File: src/rtl/cp0_pkg.sv
// Shared constants for the extended coprocessor 0: register indices, exception codes
// and Status/Cause field positions.
package cp0_pkg;

  localparam logic [4:0] CP0_COUNT   = 5'd9;
  localparam logic [4:0] CP0_COMPARE = 5'd11;
  localparam logic [4:0] CP0_SR      = 5'd12;
  localparam logic [4:0] CP0_CAUSE   = 5'd13;
  localparam logic [4:0] CP0_EPC     = 5'd14;
  localparam logic [4:0] CP0_PRID    = 5'd15;

  localparam logic [4:0] EXC_INT  = 5'd0;
  localparam logic [4:0] EXC_ADEL = 5'd4;
  localparam logic [4:0] EXC_ADES = 5'd5;
  localparam logic [4:0] EXC_RI   = 5'd10;
  localparam logic [4:0] EXC_OV   = 5'd12;

  localparam int unsigned SR_IE         = 0;
  localparam int unsigned SR_EXL        = 1;
  localparam int unsigned SR_IM_LSB     = 8;
  localparam int unsigned CAUSE_EXC_LSB = 2;
  localparam int unsigned CAUSE_IP_LSB  = 8;
  localparam int unsigned CAUSE_TI      = 30;
  localparam int unsigned CAUSE_BD      = 31;

  // A delay-slot fault restarts at the branch, one word earlier.
  function automatic logic [31:0] epc_align(input logic [31:0] pc, input logic bd);
    return (bd ? pc - 32'd4 : pc) & ~32'd3;
  endfunction

endpackage

File: src/rtl/cp0_ext_if.sv
// Pipeline-side connection of coprocessor 0: register access, exception info and redirect.
interface cp0_ext_if #(
  parameter int unsigned HW_INT_N = 6
);
  logic [4:0]          A1;
  logic [31:0]         RD;
  logic [4:0]          A2;
  logic [31:0]         WD;
  logic                WE;
  logic [31:0]         nEPC;
  logic [4:0]          nExc;
  logic                nBD;
  logic [HW_INT_N-1:0] HWInt;
  logic                ERET;
  logic                IntReq;
  logic [31:0]         EPC;

  modport master (
    output A1, A2, WD, WE, nEPC, nExc, nBD, HWInt, ERET,
    input  RD, IntReq, EPC
  );

  modport slave (
    input  A1, A2, WD, WE, nEPC, nExc, nBD, HWInt, ERET,
    output RD, IntReq, EPC
  );
endinterface

File: src/rtl/cp0_timer.sv
// Free-running Count with a Compare match that latches TI until Compare is rewritten.
module cp0_timer (
  input  logic        clk_i,
  input  logic        rst_i,
  input  logic        count_we_i,
  input  logic        compare_we_i,
  input  logic [31:0] wd_i,
  output logic [31:0] count_o,
  output logic [31:0] compare_o,
  output logic        ti_o
);

  logic [31:0] count_q, count_d;
  logic [31:0] compare_q, compare_d;
  logic        ti_q, ti_d;

  always_comb begin
    count_d   = count_we_i ? wd_i : count_q + 32'd1;
    compare_d = compare_we_i ? wd_i : compare_q;
    ti_d      = ti_q;
    if (compare_we_i) begin
      ti_d = 1'b0;
    end else if (count_q == compare_q) begin
      ti_d = 1'b1;
    end
  end

  always_ff @(posedge clk_i or posedge rst_i) begin
    if (rst_i) begin
      count_q   <= 32'd0;
      compare_q <= 32'd0;
      ti_q      <= 1'b0;
    end else begin
      count_q   <= count_d;
      compare_q <= compare_d;
      ti_q      <= ti_d;
    end
  end

  assign count_o   = count_q;
  assign compare_o = compare_q;
  assign ti_o      = ti_q;

endmodule

File: src/rtl/cp0_ext.sv
// Coprocessor 0 beside the MEM/WB boundary: interrupt/exception arbitration, EPC capture,
// mtc0/eret handling and optional Count/Compare timer.
module cp0_ext #(
  parameter int unsigned HW_INT_N = 6,
  parameter bit          TIMER_EN = 1'b1,
  parameter logic [31:0] PRID     = 32'h2020_1207
) (
  input logic       clk,
  input logic       reset,
  cp0_ext_if.slave  bus
);
  import cp0_pkg::*;

  logic [7:0]  im_q, im_d;
  logic        exl_q, exl_d;
  logic        ie_q, ie_d;
  logic        bd_q, bd_d;
  logic [7:0]  ip_q, ip_d;
  logic [4:0]  exc_q, exc_d;
  logic [31:0] epc_q, epc_d;

  logic [5:0]  hw_ext;
  logic        int_pend, exc_pend, int_req, wr_en;
  logic        ti;
  logic [31:0] count, compare;
  logic [31:0] rd;

  always_comb begin
    hw_ext                 = '0;
    hw_ext[HW_INT_N-1:0]   = bus.HWInt;
  end

  always_comb begin
    int_pend = ie_q & ~exl_q & (|(ip_q & im_q));
    exc_pend = (bus.nExc != EXC_INT) & ~exl_q;
    int_req  = (int_pend | exc_pend) & ~bus.ERET & ~reset;
    // Taking an exception squashes the mtc0 committing alongside it.
    wr_en    = bus.WE & ~int_req;
  end

  always_comb begin
    im_d  = im_q;
    exl_d = exl_q;
    ie_d  = ie_q;
    bd_d  = bd_q;
    exc_d = exc_q;
    epc_d = epc_q;
    ip_d  = {hw_ext[5] | ti, hw_ext[4:0], ip_q[1:0]};
    if (int_req) begin
      exl_d = 1'b1;
      exc_d = int_pend ? EXC_INT : bus.nExc;
      bd_d  = bus.nBD;
      epc_d = epc_align(bus.nEPC, bus.nBD);
    end else if (bus.WE) begin
      case (bus.A2)
        CP0_SR: begin
          im_d  = bus.WD[SR_IM_LSB +: 8];
          exl_d = bus.WD[SR_EXL];
          ie_d  = bus.WD[SR_IE];
        end
        CP0_CAUSE: ip_d[1:0] = bus.WD[CAUSE_IP_LSB +: 2];
        CP0_EPC:   epc_d     = bus.WD & ~32'd3;
        default: ;
      endcase
    end
    if (bus.ERET) begin
      exl_d = 1'b0;
    end
  end

  always_ff @(posedge clk or posedge reset) begin
    if (reset) begin
      im_q  <= 8'd0;
      exl_q <= 1'b0;
      ie_q  <= 1'b0;
      bd_q  <= 1'b0;
      ip_q  <= 8'd0;
      exc_q <= 5'd0;
      epc_q <= 32'd0;
    end else begin
      im_q  <= im_d;
      exl_q <= exl_d;
      ie_q  <= ie_d;
      bd_q  <= bd_d;
      ip_q  <= ip_d;
      exc_q <= exc_d;
      epc_q <= epc_d;
    end
  end

  if (TIMER_EN) begin : g_timer
    cp0_timer u_timer (
      .clk_i        (clk),
      .rst_i        (reset),
      .count_we_i   (wr_en && (bus.A2 == CP0_COUNT)),
      .compare_we_i (wr_en && (bus.A2 == CP0_COMPARE)),
      .wd_i         (bus.WD),
      .count_o      (count),
      .compare_o    (compare),
      .ti_o         (ti)
    );
  end else begin : g_no_timer
    assign count   = 32'd0;
    assign compare = 32'd0;
    assign ti      = 1'b0;
  end

  always_comb begin
    case (bus.A1)
      CP0_SR:      rd = {16'd0, im_q, 6'd0, exl_q, ie_q};
      CP0_CAUSE:   rd = {bd_q, ti, 14'd0, ip_q, 1'b0, exc_q, 2'b00};
      CP0_EPC:     rd = epc_q;
      CP0_PRID:    rd = PRID;
      CP0_COUNT:   rd = count;
      CP0_COMPARE: rd = compare;
      default:     rd = 32'd0;
    endcase
  end

  assign bus.RD     = rd;
  assign bus.IntReq = int_req;
  assign bus.EPC    = epc_q;

endmodule

File: src/flat_wrapper.sv
// flat-port wrapper written by rule: the top's interface ports become plain ports
module cp0_ext_flat import cp0_pkg::*;
#(
  parameter int unsigned HW_INT_N = 6,
  parameter bit          TIMER_EN = 1'b1,
  parameter logic [31:0] PRID     = 32'h2020_1207
)
  (clk, reset, bus_A1, bus_A2, bus_WD, bus_WE, bus_nEPC, bus_nExc, bus_nBD, bus_HWInt, bus_ERET, bus_RD, bus_IntReq, bus_EPC);
  cp0_ext_if #(.HW_INT_N(HW_INT_N)) bus_i ();
  input logic clk;
  input logic reset;
  input wire logic [$bits(bus_i.A1)-1:0] bus_A1;
  input wire logic [$bits(bus_i.A2)-1:0] bus_A2;
  input wire logic [$bits(bus_i.WD)-1:0] bus_WD;
  input wire logic [$bits(bus_i.WE)-1:0] bus_WE;
  input wire logic [$bits(bus_i.nEPC)-1:0] bus_nEPC;
  input wire logic [$bits(bus_i.nExc)-1:0] bus_nExc;
  input wire logic [$bits(bus_i.nBD)-1:0] bus_nBD;
  input wire logic [$bits(bus_i.HWInt)-1:0] bus_HWInt;
  input wire logic [$bits(bus_i.ERET)-1:0] bus_ERET;
  output wire logic [$bits(bus_i.RD)-1:0] bus_RD;
  output wire logic [$bits(bus_i.IntReq)-1:0] bus_IntReq;
  output wire logic [$bits(bus_i.EPC)-1:0] bus_EPC;
  assign bus_i.A1 = bus_A1;
  assign bus_i.A2 = bus_A2;
  assign bus_i.WD = bus_WD;
  assign bus_i.WE = bus_WE;
  assign bus_i.nEPC = bus_nEPC;
  assign bus_i.nExc = bus_nExc;
  assign bus_i.nBD = bus_nBD;
  assign bus_i.HWInt = bus_HWInt;
  assign bus_i.ERET = bus_ERET;
  assign bus_RD = bus_i.RD;
  assign bus_IntReq = bus_i.IntReq;
  assign bus_EPC = bus_i.EPC;
  cp0_ext #(.HW_INT_N(HW_INT_N), .TIMER_EN(TIMER_EN), .PRID(PRID)) u_core (.clk(clk), .reset(reset), .bus(bus_i));
endmodule
File: config.mk
export PLATFORM = asap7
export DESIGN_NAME = cp0_ext_flat
export DESIGN_NICKNAME = d
export VERILOG_FILES = /design/src/rtl/cp0_pkg.sv /design/src/rtl/cp0_ext_if.sv /design/src/rtl/cp0_timer.sv /design/src/rtl/cp0_ext.sv /design/src/flat_wrapper.sv
export SDC_FILE = /design/constraint.sdc
export NUM_CORES = 1
export LEC_CHECK = 0
export ABC_AREA = 0
export BUFFER_PORTS_ARGS = -buffer_cell BUFx2_ASAP7_75t_R
export CORE_ASPECT_RATIO = 1.75
export CORE_MARGIN = 0.5
export CORE_UTILIZATION = 35
export CORNER = WC
export DETAILED_ROUTE_END_ITERATION = 6
export SYNTH_ARGS = -nofsm -noshare
export SYNTH_HDL_FRONTEND = slang
export SYNTH_SLANG_ARGS = --single-unit
export TNS_END_PERCENT = 30
File: constraint.sdc
# times in ps, capacitances in fF
create_clock -name clk -period 1653 [get_ports clk]
set_clock_uncertainty 10 [all_clocks]
set_input_delay 165.3 -clock clk [delete_from_list [all_inputs] [get_ports clk]]
set_output_delay 165.3 -clock clk [all_outputs]
set_load 10 [all_outputs]
## After elaboration in Yosys (flattened, before gate mapping)

Cells that the tools add are included.
Widths: inputs -> output; s select.

- Flip-flop bits (word level): 121
- Input bits: 90
- Output and inout bits: 65
- Logic and storage cells: 64

- $add $sub $neg: 2
- Eq/ne operators: 12
- Multiplexer cells: 13
- Bitwise logic cells: 13
- Reduce and logical (&&, ||, !) cells: 13

Operator list:

| kind | count |
|---|---|
| $pmux 32 s6 | 1 |
| $mux 32 | 5 |
| $eq 5x4->1 const B | 11 |
| $add 32x1->32 const B | 1 |
| $eq 32x32->1 | 1 |
| $sub 32x3->32 const B | 1 |
| $and 8x8->8 | 1 |
| $reduce_or 8->1 | 1 |
| $and 1x1->1 | 6 |
| $mux 1 | 6 |
| $reduce_and 3->1 | 2 |
| $reduce_bool 2->1 | 3 |
| $reduce_bool 3->1 | 2 |
| $mux 5 | 1 |
| $reduce_bool 5->1 | 1 |
| $not 1->1 | 4 |
| $reduce_and 2->1 | 2 |
| $logic_and 1x1->1 | 2 |
| $or 1x1->1 | 2 |

## Logic depth before layout (Yosys ltp)

Gate-level depths: netlist of run 1.

- Depth in word-level cells: 10
- Gate-level depth with buffers: 8
- Depth with buffers taken out: 7

## Cells and area by module

From an unflattened synthesis of run 1, not the netlist that was laid out.

- Cells, all modules: 868
- Area, all modules: 117.486 um2

Modules (own cells, without submodules):

| module | times used | cells an instance | area an instance (um2) | seq. area each (um2) |
|---|---|---|---|---|
| cp0_ext | 1 | 448 | 60.944 | 20.470 |
| cp0_timer | 1 | 420 | 56.541 | 24.640 |

## Least setup slack after synthesis of run 1

No wires, ideal clock.

- Path kind: input port to output port
- Start: input bus_A1[2]
- End: output bus_RD[26]
- Data arrival time: 462.8 ps
- Data required time: 1477.7 ps
- Slack: 1014.9 ps
- Stages: 6
- Path buffers: 2
- Cells stage by stage: NAND2x1 > OR4x1 > BUFx2 > BUFx2 > OA222x2 > INVx1

- Word-level cells in the longest chain between the ends: 2
- Elaborated cells between the ends (all ways): 7

RTL lines:

| item | line | source |
|---|---|---|
| from (decl) | flat_wrapper.sv:12 | `input wire logic [$bits(bus_i.A1)-1:0] bus_A1;` |
| $eq 5x4->1 | cp0_ext.sv:109 | `case (bus.A1)` |
| $pmux 32 s6 (*) | cp0_ext.sv:109 |  |
| to (decl) | flat_wrapper.sv:21 | `output wire logic [$bits(bus_i.RD)-1:0] bus_RD;` |

Mark *: on every way between the ends. The rest lies on a longest branch, timed or not.

## Worst setup path after layout of run 1

- Start: register u_core.ip_q[1]
- End: output bus_IntReq

- Word-level cells in the longest chain between the ends: 6

RTL lines:

| item | line | source |
|---|---|---|
| from (decl) | cp0_ext.sv:18 | `logic [7:0] ip_q, ip_d;` |
| from (signal assigned) | cp0_ext.sv:85 | `ip_q <= ip_d;` |
| $and 8x8->8 | cp0_ext.sv:34 | `int_pend = ie_q & ~exl_q & (\|(ip_q & im_q));` |
| $reduce_or 8->1 | cp0_ext.sv:34 |  |
| $and 1x1->1 | cp0_ext.sv:34 |  |
| $or 1x1->1 | cp0_ext.sv:36 | `int_req = (int_pend \| exc_pend) & ~bus.ERET & ~reset;` |
| $and 1x1->1 (2 in a row) | cp0_ext.sv:36 |  |
| to (decl) | flat_wrapper.sv:22 | `output wire logic [$bits(bus_i.IntReq)-1:0] bus_IntReq;` |

Every way passes these cells.

==> results by group, run 1 <==
Outcome
  – Status: completed

Drt
  – Max Used Layer: M5
  – Residual DRC count: 0
  – DR pass1 iterations: 4
  – Per-cell routed wire length: 2.50 µm
  – Iteration-0 DRC count of the detailed router: 205
  – DR vias: 8753
  – Final ANT Viol Nets: 0
  – Detailed-route wire length: 3070 µm
  – M3 WL: 1640 µm
  – Vias per cell: 7.13
  – DRT M2 WL: 1080 µm
  – Routed length on M4: 247 µm

Timing
  – Worst hold slack: 42.6 ps
  – Max_slew headroom: 15.0%
  – Worst Max-Slew Pin Slew: 272 ps
  – Crit path time final: 880 ps
  – Hold Vio Cnt, Final: 0
  – # setup viols final: 0
  – Setup_tns: 0 ps
  – RSZ-0062 raised after global routing: false
  – Tcrit/Tclk final: 53.2%
  – Max Clock Freq: 1140 MHz
  – Pins Over Slew Limit: 0

Power
  – Seq pwr share: 33.6%
  – Total power: 0.293 mW
  – Lkg Pwr: 1400 nW
  – Net Sw Power: 0.0966 mW
  – Sw Share: 33.0%
  – P_int: 0.195 mW
  – Combinational cell fraction of total power: 31.4%
  – Largest vdd supply drop: 0.914 mV
  – Power per cell area: 2130 nW/µm²
  – Clock network fraction of design power: 34.9%

Yosys
  – Syn. warnings: 1
  – Post-synth top area share: 40.2%
  – Largest cells by area after synthesis: DFFASRHQNx1 40%, XOR2x2 7.0%, NAND2x1 6.5%
  – Post-synth top cells: 119 x DFFASRHQNx1, 83 x NAND2x1, 79 x INVx1, 70 x AO21x1, 53 x OA21x2
  – Leading area contributor after synthesis: DFFASRHQNx1
  – FFs w/ async S/R, synth: 100%
  – Top-count cell post-synth: DFFASRHQNx1
  – FF+latch count, synth: 119
  – Cell Area, Synth: 112 µm²
  – Post-Syn Area per Cell: 0.142 µm²
  – Post-synthesis cell count: 792
  – Count of cell types in the netlist: 33
  – Synth Flop Type: DFFASRHQNx1
  – Post-synthesis sequential area ratio: 40.2%

Floorplan
  – Die W: 14.5 µm
  – Core ar.: 316 µm²
  – Initial core utilization: 35.5%
  – Total Die Area: 358 µm²
  – Row count: 87
  – Boundary Pins: 155
  – Die height: 24.7 µm

Setup path
  – Reg-to-reg slack, setup: 910 ps
  – Slowest cell on the critical path: NAND2x1
  – Critical path's largest stage delay: 130 ps
  – CP cell instances: OA22x2 > AND4x1 > OAI21x1 > NAND2x1 > INVx2 > BUFx2
  – CP Launch Type: flip-flop
  – Reg2reg start: u_core.ip_q[1]
  – CP Max Fanout: 20
  – Worst Setup End Kind: output pin
  – Arr. time, crit path: 705 ps
  – Worst EP required: 1478 ps
  – Worst setup startpoint: u_core.ip_q[1]
  – Critical path type: reg -> out

Global routing
  – Gr usage total: 10.6%
  – Largest net degree at the start of global routing: 68
  – GRT overflow: 0
  – Vias in the first global route: 8189
  – First-pass GRT wire length: 4630 µm

Finish
  – Final #Nets: 1131
  – Layout cell share with drive strength beyond 1: 38.7%
  – Fillers: 1731
  – Diode count: 0
  – Area Overhead vs Synth: 23.0%
  – Fin area: 138 µm²

Clocking
  – Root buffer cell: BUFx8
  – # clock sinks: 119
  – H-tree Lvls: 4
  – Maximum clock path buffer count: 2
  – Clk slew on worst S/H paths: 17 ps
  – Postcts setup bufs: 0
  – Resized cells post-CTS: 0
  – TritonCTS clock tree: built
  – Hold Buf Count CTS: 0
  – Clock Latency Late Sink: 115 ps
  – Inserted Clock Buffers: 17

Place
  – Routability Congestion: 0.549
  – IO Port Bufs: 150
  – Hpwl dp: 2190 µm
  – Dpl cell area: 130 µm²

Job
  – Max Cap Viol: 0

Worst hold path
  – Worst Hold Class: in -> reg
  – Worst min-delay path startpoint: bus_HWInt[2]
-- path summary, 6_finish.rpt --
check,end,depth (start not counted)
max in group asynchronous,u_core.bus.EPC[18],3
hold / removal,u_core.ip_q[4],1
hold reg to reg,u_core.ip_q[7],1
min in group asynchronous,u_core.exc_q[0],2
setup / recovery,bus_IntReq,6
setup reg to reg,u_core.bus.EPC[27],8
-- stage by stage --
| stage | setup WS [ps] | instances | util (%) |
|---|---|---|---|
| floorplan | 915 | 911 | - |
| global placement | 803 | 1196 | 41.3 |
| detailed placement | 793 | 1196 | 41.3 |
| CTS | 765 | 1228 | 43.6 |
| global route | 741 | 1228 | 43.6 |
| finish | 773 | 1228 | 43.6 |
-- flip-flops by register name, indices dropped and copies added, names as in the netlist --
| name | flops |
|---|---|
| u_core.g_timer.u_timer.compare_o | 32 |
| u_core.g_timer.u_timer.count_o | 32 |
| u_core.bus.EPC | 30 |
| u_core.im_q | 8 |
| u_core.ip_q | 8 |
| u_core.exc_q | 5 |
| u_core.bd_q | 1 |
| u_core.exl_q | 1 |
| u_core.g_timer.u_timer.ti_o | 1 |
| u_core.ie_q | 1 |
-- worst max-delay path: cells and delay by family, from the launching register on --
kind,cells,cell delay [ps]
buf+inv,2,217
simple gates,2,190
flops,1,101
compound gates,2,77
-- cells by family after synthesis --
group | synth area share, %
other | 0.0781
flip-flops | 40.2
buffers and inverters | 6.44
AO/OA/AOI/OAI | 23.3
XOR/XNOR | 10.3
AND/OR/NAND/NOR | 19.6
-- routing by layer --
layer	GRT usage [%]	vias up
M6	0	0
M1	-	3165
M5	3.24	0
M3	22.9	520
M4	2.58	104
M2	22.8	4964
M7	0	-
-- area by class of cell --
type / instances / area, µm² / area share [%]
Inverter: 79 / 3.51 / 2.55
Timing Repair Buffer: 161 / 11.8 / 8.57
Tie cell: 121 / 5.29 / 3.84
Clock buffer: 28 / 7.07 / 5.13
Sequential cell: 119 / 45.1 / 32.7
Multi-Input combinational cell: 542 / 59.7 / 43.3
Clock inverter: 4 / 0.306 / 0.222
Tap cell: 174 / 5.07 / 3.68
-- power groups by stage --
stage	Combinational (mW)	Sequential, mW	Clock [mW]
final	0.0921	0.0985	0.102
after global placement	0.0917	0.0994	0
after detailed placement	0.0920	0.0995	0
after floorplan	0.0773	0.0959	0
after global routing	0.0958	0.100	0.106
after CTS	0.0924	0.0985	0.103
-- placed cells by master (no fill, tap or decap) --
master and n:
AND2x2 5, AND3x1 36, AND4x1 3, AND5x1 1, AO21x1 69, AO21x2 2
AO221x1 1, AO22x1 4, AO31x2 1, AOI211x1 1, AOI21x1 4, BUFx10 5
BUFx16f 16, BUFx2 161, BUFx3 2, BUFx5 1, BUFx8 4, DFFASRHQNx1 119
INVx1 77, INVx2 1, INVx3 3, INVx4 2, NAND2x1 83, NOR2x1 12
OA211x2 22, OA21x2 53, OA222x2 20, OA22x2 22, OAI21x1 19, OAI22x1 10
OR2x2 15, OR3x1 45, OR4x1 33, OR4x2 1, OR5x1 8, TIEHIx1 119
TIELOx1 2, XNOR2x2 23, XOR2x2 49
Note: power is estimated with default switching activity, not from simulation.
==> run 2, diff against run 1 <==
==> constraint.sdc (replaced) <==
# times in ps, capacitances in fF
create_clock -name clk -period 770 [get_ports clk]
set_clock_uncertainty 10 [all_clocks]
set_input_delay 77 -clock clk [delete_from_list [all_inputs] [get_ports clk]]
set_output_delay 77 -clock clk [all_outputs]
set_load 10 [all_outputs]
==> run 2 against run 1 <==
Worst setup slack got worse by 660 ps. Non-clock buffer count increased by 47. Sequential power increased by 110%. Count of clock-buffer cells in the layout fell by 1. Sequential share of layout area fell by 0.81 points. Critical path depth stayed put. Via count is 3.0% higher. Cell count rose by 3.8%. Largest power group unchanged. Highest routed layer unchanged.
==> results by group, run 2 (synthesized netlist as in run 1, its figures left out) <==
Outcome
  – Status: completed

Timing
  – RSZ-0062 raised after global routing: false
  – Crit path time final: 653 ps
  – # setup viols final: 0 (unchanged)
  – Worst Max-Slew Pin Slew: 249 ps (-22.7 ps)
  – Tcrit/Tclk final: 84.7%
  – Pins Over Slew Limit: 0 (unchanged)
  – Max Clock Freq: 1530 MHz
  – Max_slew headroom: 22.1% (+7.1 points)
  – Setup_tns: 0 ps (unchanged)
  – Hold Vio Cnt, Final: 0 (unchanged)

Drt
  – Iteration-0 DRC count of the detailed router: 195 (-4.9%)
  – Routed length on M4: 213 µm (-14%)
  – DR pass1 iterations: 3 (-1)
  – Detailed-route wire length: 3080 µm (+0.23%)
  – DR vias: 9012 (+3.0%)
  – Residual DRC count: 0 (unchanged)
  – Per-cell routed wire length: 2.42 µm (-3.5%)
  – Vias per cell: 7.07 (-0.84%)
  – DRT M2 WL: 1110 µm (+2.9%)
  – Final ANT Viol Nets: 0 (unchanged)
  – M3 WL: 1690 µm (+2.8%)

Worst hold path
  – Hold Path Depth: 3 (+2)
  – Worst min-delay path startpoint: bus_nExc[1]
  – Hold EP: u_core.exc_q[1]
  – Worst Hold Class: in -> reg

Finish
  – Multi-input logic area: 59.7 µm² (unchanged)
  – Diode count: 0 (unchanged)
  – Commonest non-fill, non-tap cell in the layout: BUFx2
  – Layout cell share with drive strength beyond 1: 41.3% (+2.6 points)
  – Fillers: 1747 (+0.92%)
  – Area Overhead vs Synth: 26.1%
  – Most frequent cells in the layout: 202 x BUFx2, 119 x DFFASRHQNx1, 119 x TIEHIx1, 83 x NAND2x1, 77 x INVx1
  – Core Util, Final: 44.8% (+1.1 points)
  – Register area: 45.1 µm² (unchanged)
  – Final #Nets: 1178 (+4.2%)

Setup path
  – Reg-to-reg endpoint: u_core.g_timer.u_timer.count_o[31]
  – Worst setup startpoint: u_core.im_q[1]
  – Worst EP required: 683 ps (-795 ps)
  – Arr. time, crit path: 566 ps (-139 ps)
  – Reg-to-reg slack, setup: 148 ps (-761 ps)
  – CP Max Fanout: 31 (+55%)
  – Slowest cell on the critical path: DFFASRHQNx1
  – Critical path's largest stage delay: 107 ps (-22 ps)
  – Reg2reg start: u_core.g_timer.u_timer.count_o[0]
  – CP Launch Type: flip-flop
  – CP cell instances: OA22x2 > AND4x1 > OAI21x1 > NAND2x1 > INVx2 > BUFx2
  – Worst Setup End Kind: output pin
  – Critical path type: reg -> out
  – R2R depth: 6 (-2)

Global routing
  – GRT overflow: 0 (unchanged)
  – Vias in the first global route: 8454 (+3.2%)
  – First-pass GRT wire length: 4660 µm (+0.69%)
  – Gr usage total: 10.6% (-0.036 points)
  – Largest net degree at the start of global routing: 63 (-7.4%)

Place
  – Routability Congestion: 0.556 (+1.4%)
  – Hpwl dp: 2200 µm (+0.48%)
  – IO Port Bufs: 150 (unchanged)

Clocking
  – Clock Latency Late Sink: 114 ps (-2 ps)
  – Root buffer cell: BUFx8
  – H-tree Lvls: 4 (unchanged)
  – Clk slew on worst S/H paths: 17 ps (about the same)
  – Inserted Clock Buffers: 17 (unchanged)
  – # clock sinks: 119 (unchanged)
  – Postcts setup bufs: 0 (unchanged)
  – Maximum clock path buffer count: 2 (unchanged)
  – TritonCTS clock tree: built

Floorplan
  – Total Die Area: 358 µm² (unchanged)
  – Core ar.: 316 µm² (unchanged)
  – Row count: 87 (unchanged)
  – Die W: 14.5 µm (unchanged)
  – Boundary Pins: 155 (unchanged)
  – Die height: 24.7 µm (unchanged)
  – Initial core utilization: 35.5% (unchanged)

Job
  – Max Cap Viol: 0 (unchanged)

Power
  – Lkg Pwr: 1450 nW (+3.5%)
  – Power per cell area: 4440 nW/µm² (+110%)
  – Largest vdd supply drop: 1.67 mV (+83%)
==> run 2: cell count changes in the layout (fill, tap and decap cells not counted), sizes merged <==
| cell | before | now |
|---|---|---|
| BUF | 189 | 235 |
| INV | 83 | 84 |
==> run 2: how the worst max path moves through the flow <==
| stage | end | slack [ps] | depth (start not counted) |
|---|---|---|---|
| finish | bus_IntReq | 117 | 6 |
| global placement | u_core.g_timer.u_timer.count_o[31] | 158 | 6 |
| global route | bus_IntReq | 105 | 6 |
| floorplan | u_core.bd_q | 120 | 1 |
| detailed placement | u_core.g_timer.u_timer.count_o[31] | 155 | 6 |
| CTS | bus_IntReq | 121 | 6 |
==> run 2: power breakdown <==
part / switching [mW] / total, mW / internal (mW) / leakage, nW
registers: 0.0408 / 0.211 / 0.170 / 295
clock network: 0.0680 / 0.217 / 0.149 / 152
logic: 0.0999 / 0.200 / 0.0989 / 1000
total: 0.209 / 0.628 / 0.418 / 1450
==> run 2: layer usage <==
metal | GRT usage, % | vias to the layer above | part of all wire, %
M7 | 0 | - | 0
M6 | 0 | 0 | 0
M5 | 2.42 | 0 | 2.2
M4 | 2.15 | 85 | 6.9
M3 | 23.5 | 506 | 55
M2 | 23.0 | 5162 | 36
M1 | - | 3259 | -
==> run 2: critical path, delay by kind of cell (launching register included) <==
kind,cells,cell delay [ps]
AO/OA/AOI/OAI,2,85
buffers and inverters,2,188
flip-flops,1,107
AND/OR/NAND/NOR,2,64
==> run 2: cell type report <==
cell class	instances	share of cell area (%)
tie cells	121	3.74
clock buffers	27	4.89
clock inverters	5	0.268
repair buffers	208	10.9
multi-input cells	542	42.2
well taps	174	3.59
flip-flops and latches	119	31.9
inverters	79	2.49
==> run 2: what timing repair did <==
| action | 4_1_cts | 5_1_grt |
|---|---|---|
| resized for setup | 0 | 0 |
| hold endpoints to repair | 44 | 1 |
| hold buffers | 45 | 1 |
==> run 2: metrics by stage <==
| step | cells | total power [mW] | hold WS (ps) | setup WS (ps) | cell area (µm²) |
|---|---|---|---|---|---|
| finish | 1275 | 0.628 | 6.73 | 117 | 141 |
| global route | 1275 | 0.647 | 1.66 | 105 | 141 |
| CTS | 1274 | 0.630 | 1.04 | 121 | 141 |
| detailed placement | 1197 | 0.410 | 74.0 | 155 | 131 |
| global placement | 1197 | 0.409 | 73.9 | 158 | 131 |
| floorplan | 911 | 0.370 | 48.1 | 120 | 117 |
==> run 3, diff against run 2 <==
==> constraint.sdc (replaced) <==
# times in ps, capacitances in fF
create_clock -name clk -period 685 [get_ports clk]
set_clock_uncertainty 10 [all_clocks]
set_input_delay 68.5 -clock clk [delete_from_list [all_inputs] [get_ports clk]]
set_output_delay 68.5 -clock clk [all_outputs]
set_load 10 [all_outputs]
==> run 3 against run 2 <==
First-iteration DRC count down 21%. Count of clock-buffer cells in the layout up 3. Critical path type unchanged. Flip-flop and latch count unchanged. Core utilization up 0.60 points. Worst setup slack worse by 42 ps. Combinational power up 15%. Worst hold slack better by 0.87 ps. Power up 16%. Sequential share of layout area down 0.42 points. Via count up 2.0%. Wire length up 1.6%. Design area up 1.3%.
==> results by group, run 3 (synthesized netlist as in run 1, its figures left out) <==
Setup path
  – Worst Setup End Kind: output pin
  – Reg-to-reg slack, setup: 106 ps (-42 ps)
  – CP Launch Type: flip-flop
  – CP Max Fanout: 20 (-35%)
  – R2R depth: 6 (unchanged)
  – Worst EP required: 607 ps (-77 ps)
  – Reg-to-reg endpoint: u_core.g_timer.u_timer.count_o[31]
  – Arr. time, crit path: 531 ps (-35 ps)
  – Critical path type: reg -> out
  – Reg2reg start: u_core.g_timer.u_timer.count_o[1]

Power
  – Power per cell area: 5070 nW/µm² (+14%)
  – Largest vdd supply drop: 1.87 mV (+12%)
  – Lkg Pwr: 1490 nW (+2.4%)

Place
  – Dpl cell area: 131 µm² (+0.40%)
  – Routability Congestion: 0.565 (+1.6%)
  – IO Port Bufs: 150 (unchanged)
  – Hpwl dp: 2220 µm (+0.84%)

Clocking
  – Postcts setup bufs: 0 (unchanged)
  – Clock Latency Late Sink: 116 ps (+3 ps)
  – Root buffer cell: BUFx8
  – Maximum clock path buffer count: 2 (unchanged)
  – TritonCTS clock tree: built
  – Clk slew on worst S/H paths: 17 ps (about the same)
  – Resized cells post-CTS: 0 (unchanged)
  – # clock sinks: 119 (unchanged)
  – H-tree Lvls: 4 (unchanged)
  – Hold Buf Count CTS: 58 (+29%)
  – Inserted Clock Buffers: 17 (unchanged)

Floorplan
  – Die height: 24.7 µm (unchanged)
  – Total Die Area: 358 µm² (unchanged)
  – Boundary Pins: 155 (unchanged)
  – Die W: 14.5 µm (unchanged)
  – Initial core utilization: 35.5% (unchanged)
  – Core ar.: 316 µm² (unchanged)
  – Row count: 87 (unchanged)

Drt
  – DR vias: 9191 (+2.0%)
  – DR pass1 iterations: 3 (unchanged)
  – Detailed-route wire length: 3130 µm (+1.6%)
  – Vias per cell: 7.11 (+0.57%)
  – Residual DRC count: 0 (unchanged)
  – Final ANT Viol Nets: 0 (unchanged)
  – Iteration-0 DRC count of the detailed router: 155 (-21%)
  – Per-cell routed wire length: 2.42 µm (+0.14%)

Worst hold path
  – Hold EP: u_core.bus.EPC[5]
  – Worst Hold Class: in -> reg
  – Worst min-delay path startpoint: bus_nEPC[4]
  – Hold Path Depth: 4 (+1)

Timing
  – # setup viols final: 0 (unchanged)
  – Setup_tns: 0 ps (unchanged)
  – Hold Vio Cnt, Final: 0 (unchanged)
  – Crit path time final: 609 ps
  – Tcrit/Tclk final: 88.9%
  – Worst Max-Slew Pin Slew: 268 ps (+19.0 ps)
  – Max Clock Freq: 1640 MHz
  – Pins Over Slew Limit: 0 (unchanged)
  – RSZ-0062 raised after global routing: false
  – Max_slew headroom: 16.2% (-6.0 points)

Global routing
  – Gr usage total: 10.6% (+0.048 points)
  – Vias in the first global route: 8359 (-1.1%)
  – Largest net degree at the start of global routing: 71 (+13%)
  – First-pass GRT wire length: 4640 µm (-0.39%)
  – GRT overflow: 0 (unchanged)

Finish
  – Final #Nets: 1196 (+1.5%)
  – Commonest non-fill, non-tap cell in the layout: BUFx2
  – Fin area: 143 µm² (+1.3%)
  – Diode count: 0 (unchanged)
  – Layout cell share with drive strength beyond 1: 42.3% (+0.94 points)
  – Area Overhead vs Synth: 27.8%
  – Fillers: 1740 (-0.40%)
  – Most frequent cells in the layout: 220 x BUFx2, 119 x DFFASRHQNx1, 119 x TIEHIx1, 83 x NAND2x1, 77 x INVx1

Job
  – Max Cap Viol: 0 (unchanged)

Outcome
  – Status: completed
==> run 3: per-layer routing <==
layer / vias up / routed length, µm / GRT usage, %
M3: 528 / 1710 / 23.5
M7: - / 0 / 0
M2: 5272 / 1100 / 22.9
M4: 96 / 238 / 2.41
M5: 0 / 80 / 2.63
M1: 3295 / - / -
M6: 0 / 0 / 0
==> run 3: stage by stage <==
stage,hold WS [ps],instances,util [%],setup slack [ps],power [mW]
finish,7.61,1293,45.4,75.9,0.726
global placement,65.4,1203,41.6,106,0.461
detailed placement,65.4,1203,41.6,103,0.463
global route,4.17,1293,45.4,59.0,0.746
floorplan,39.6,911,-,43.3,0.416
CTS,5.21,1293,45.4,74.7,0.728
==> run 3: worst max-delay path, cell delays in order, from the launching register on <==
cell and delay, ps:
DFFASRHQNx1 110, OA22x2 47, AND4x1 37, OAI21x1 35, NAND2x1 27, INVx2 67, BUFx2 86
==> run 3: layout make-up <==
type                       count  area (µm²)  area share (%)
multi-input combinational    542        59.7            41.7
sequential                   119        45.1            31.5
timing repair buffer         226        16.8            11.7
clock buffer                  30        7.64            5.33
tie                          121        5.29            3.69
tap                          174        5.07            3.54
inverter                      79        3.51            2.45
clock inverter                 2       0.146           0.102
==> run 3: worst max path at each step <==
stage	start	cells after the start	to	slack (ps)
finish	u_core.ip_q[1]	6	bus_IntReq	76
global route	u_core.ip_q[1]	6	bus_IntReq	59
floorplan	reset	1	u_core.bd_q	43
CTS	u_core.ip_q[1]	6	bus_IntReq	75
global placement	bus_nEPC[3]	7	u_core.bus.EPC[17]	106
detailed placement	bus_nEPC[3]	7	u_core.bus.EPC[24]	103
==> run 3: power breakdown <==
group / internal, mW / total (mW) / switching [mW] / leakage, nW
clock: 0.184 / 0.260 / 0.0759 / 165
sequential: 0.191 / 0.235 / 0.0436 / 295
combinational: 0.113 / 0.230 / 0.116 / 1030
total: 0.489 / 0.726 / 0.235 / 1490
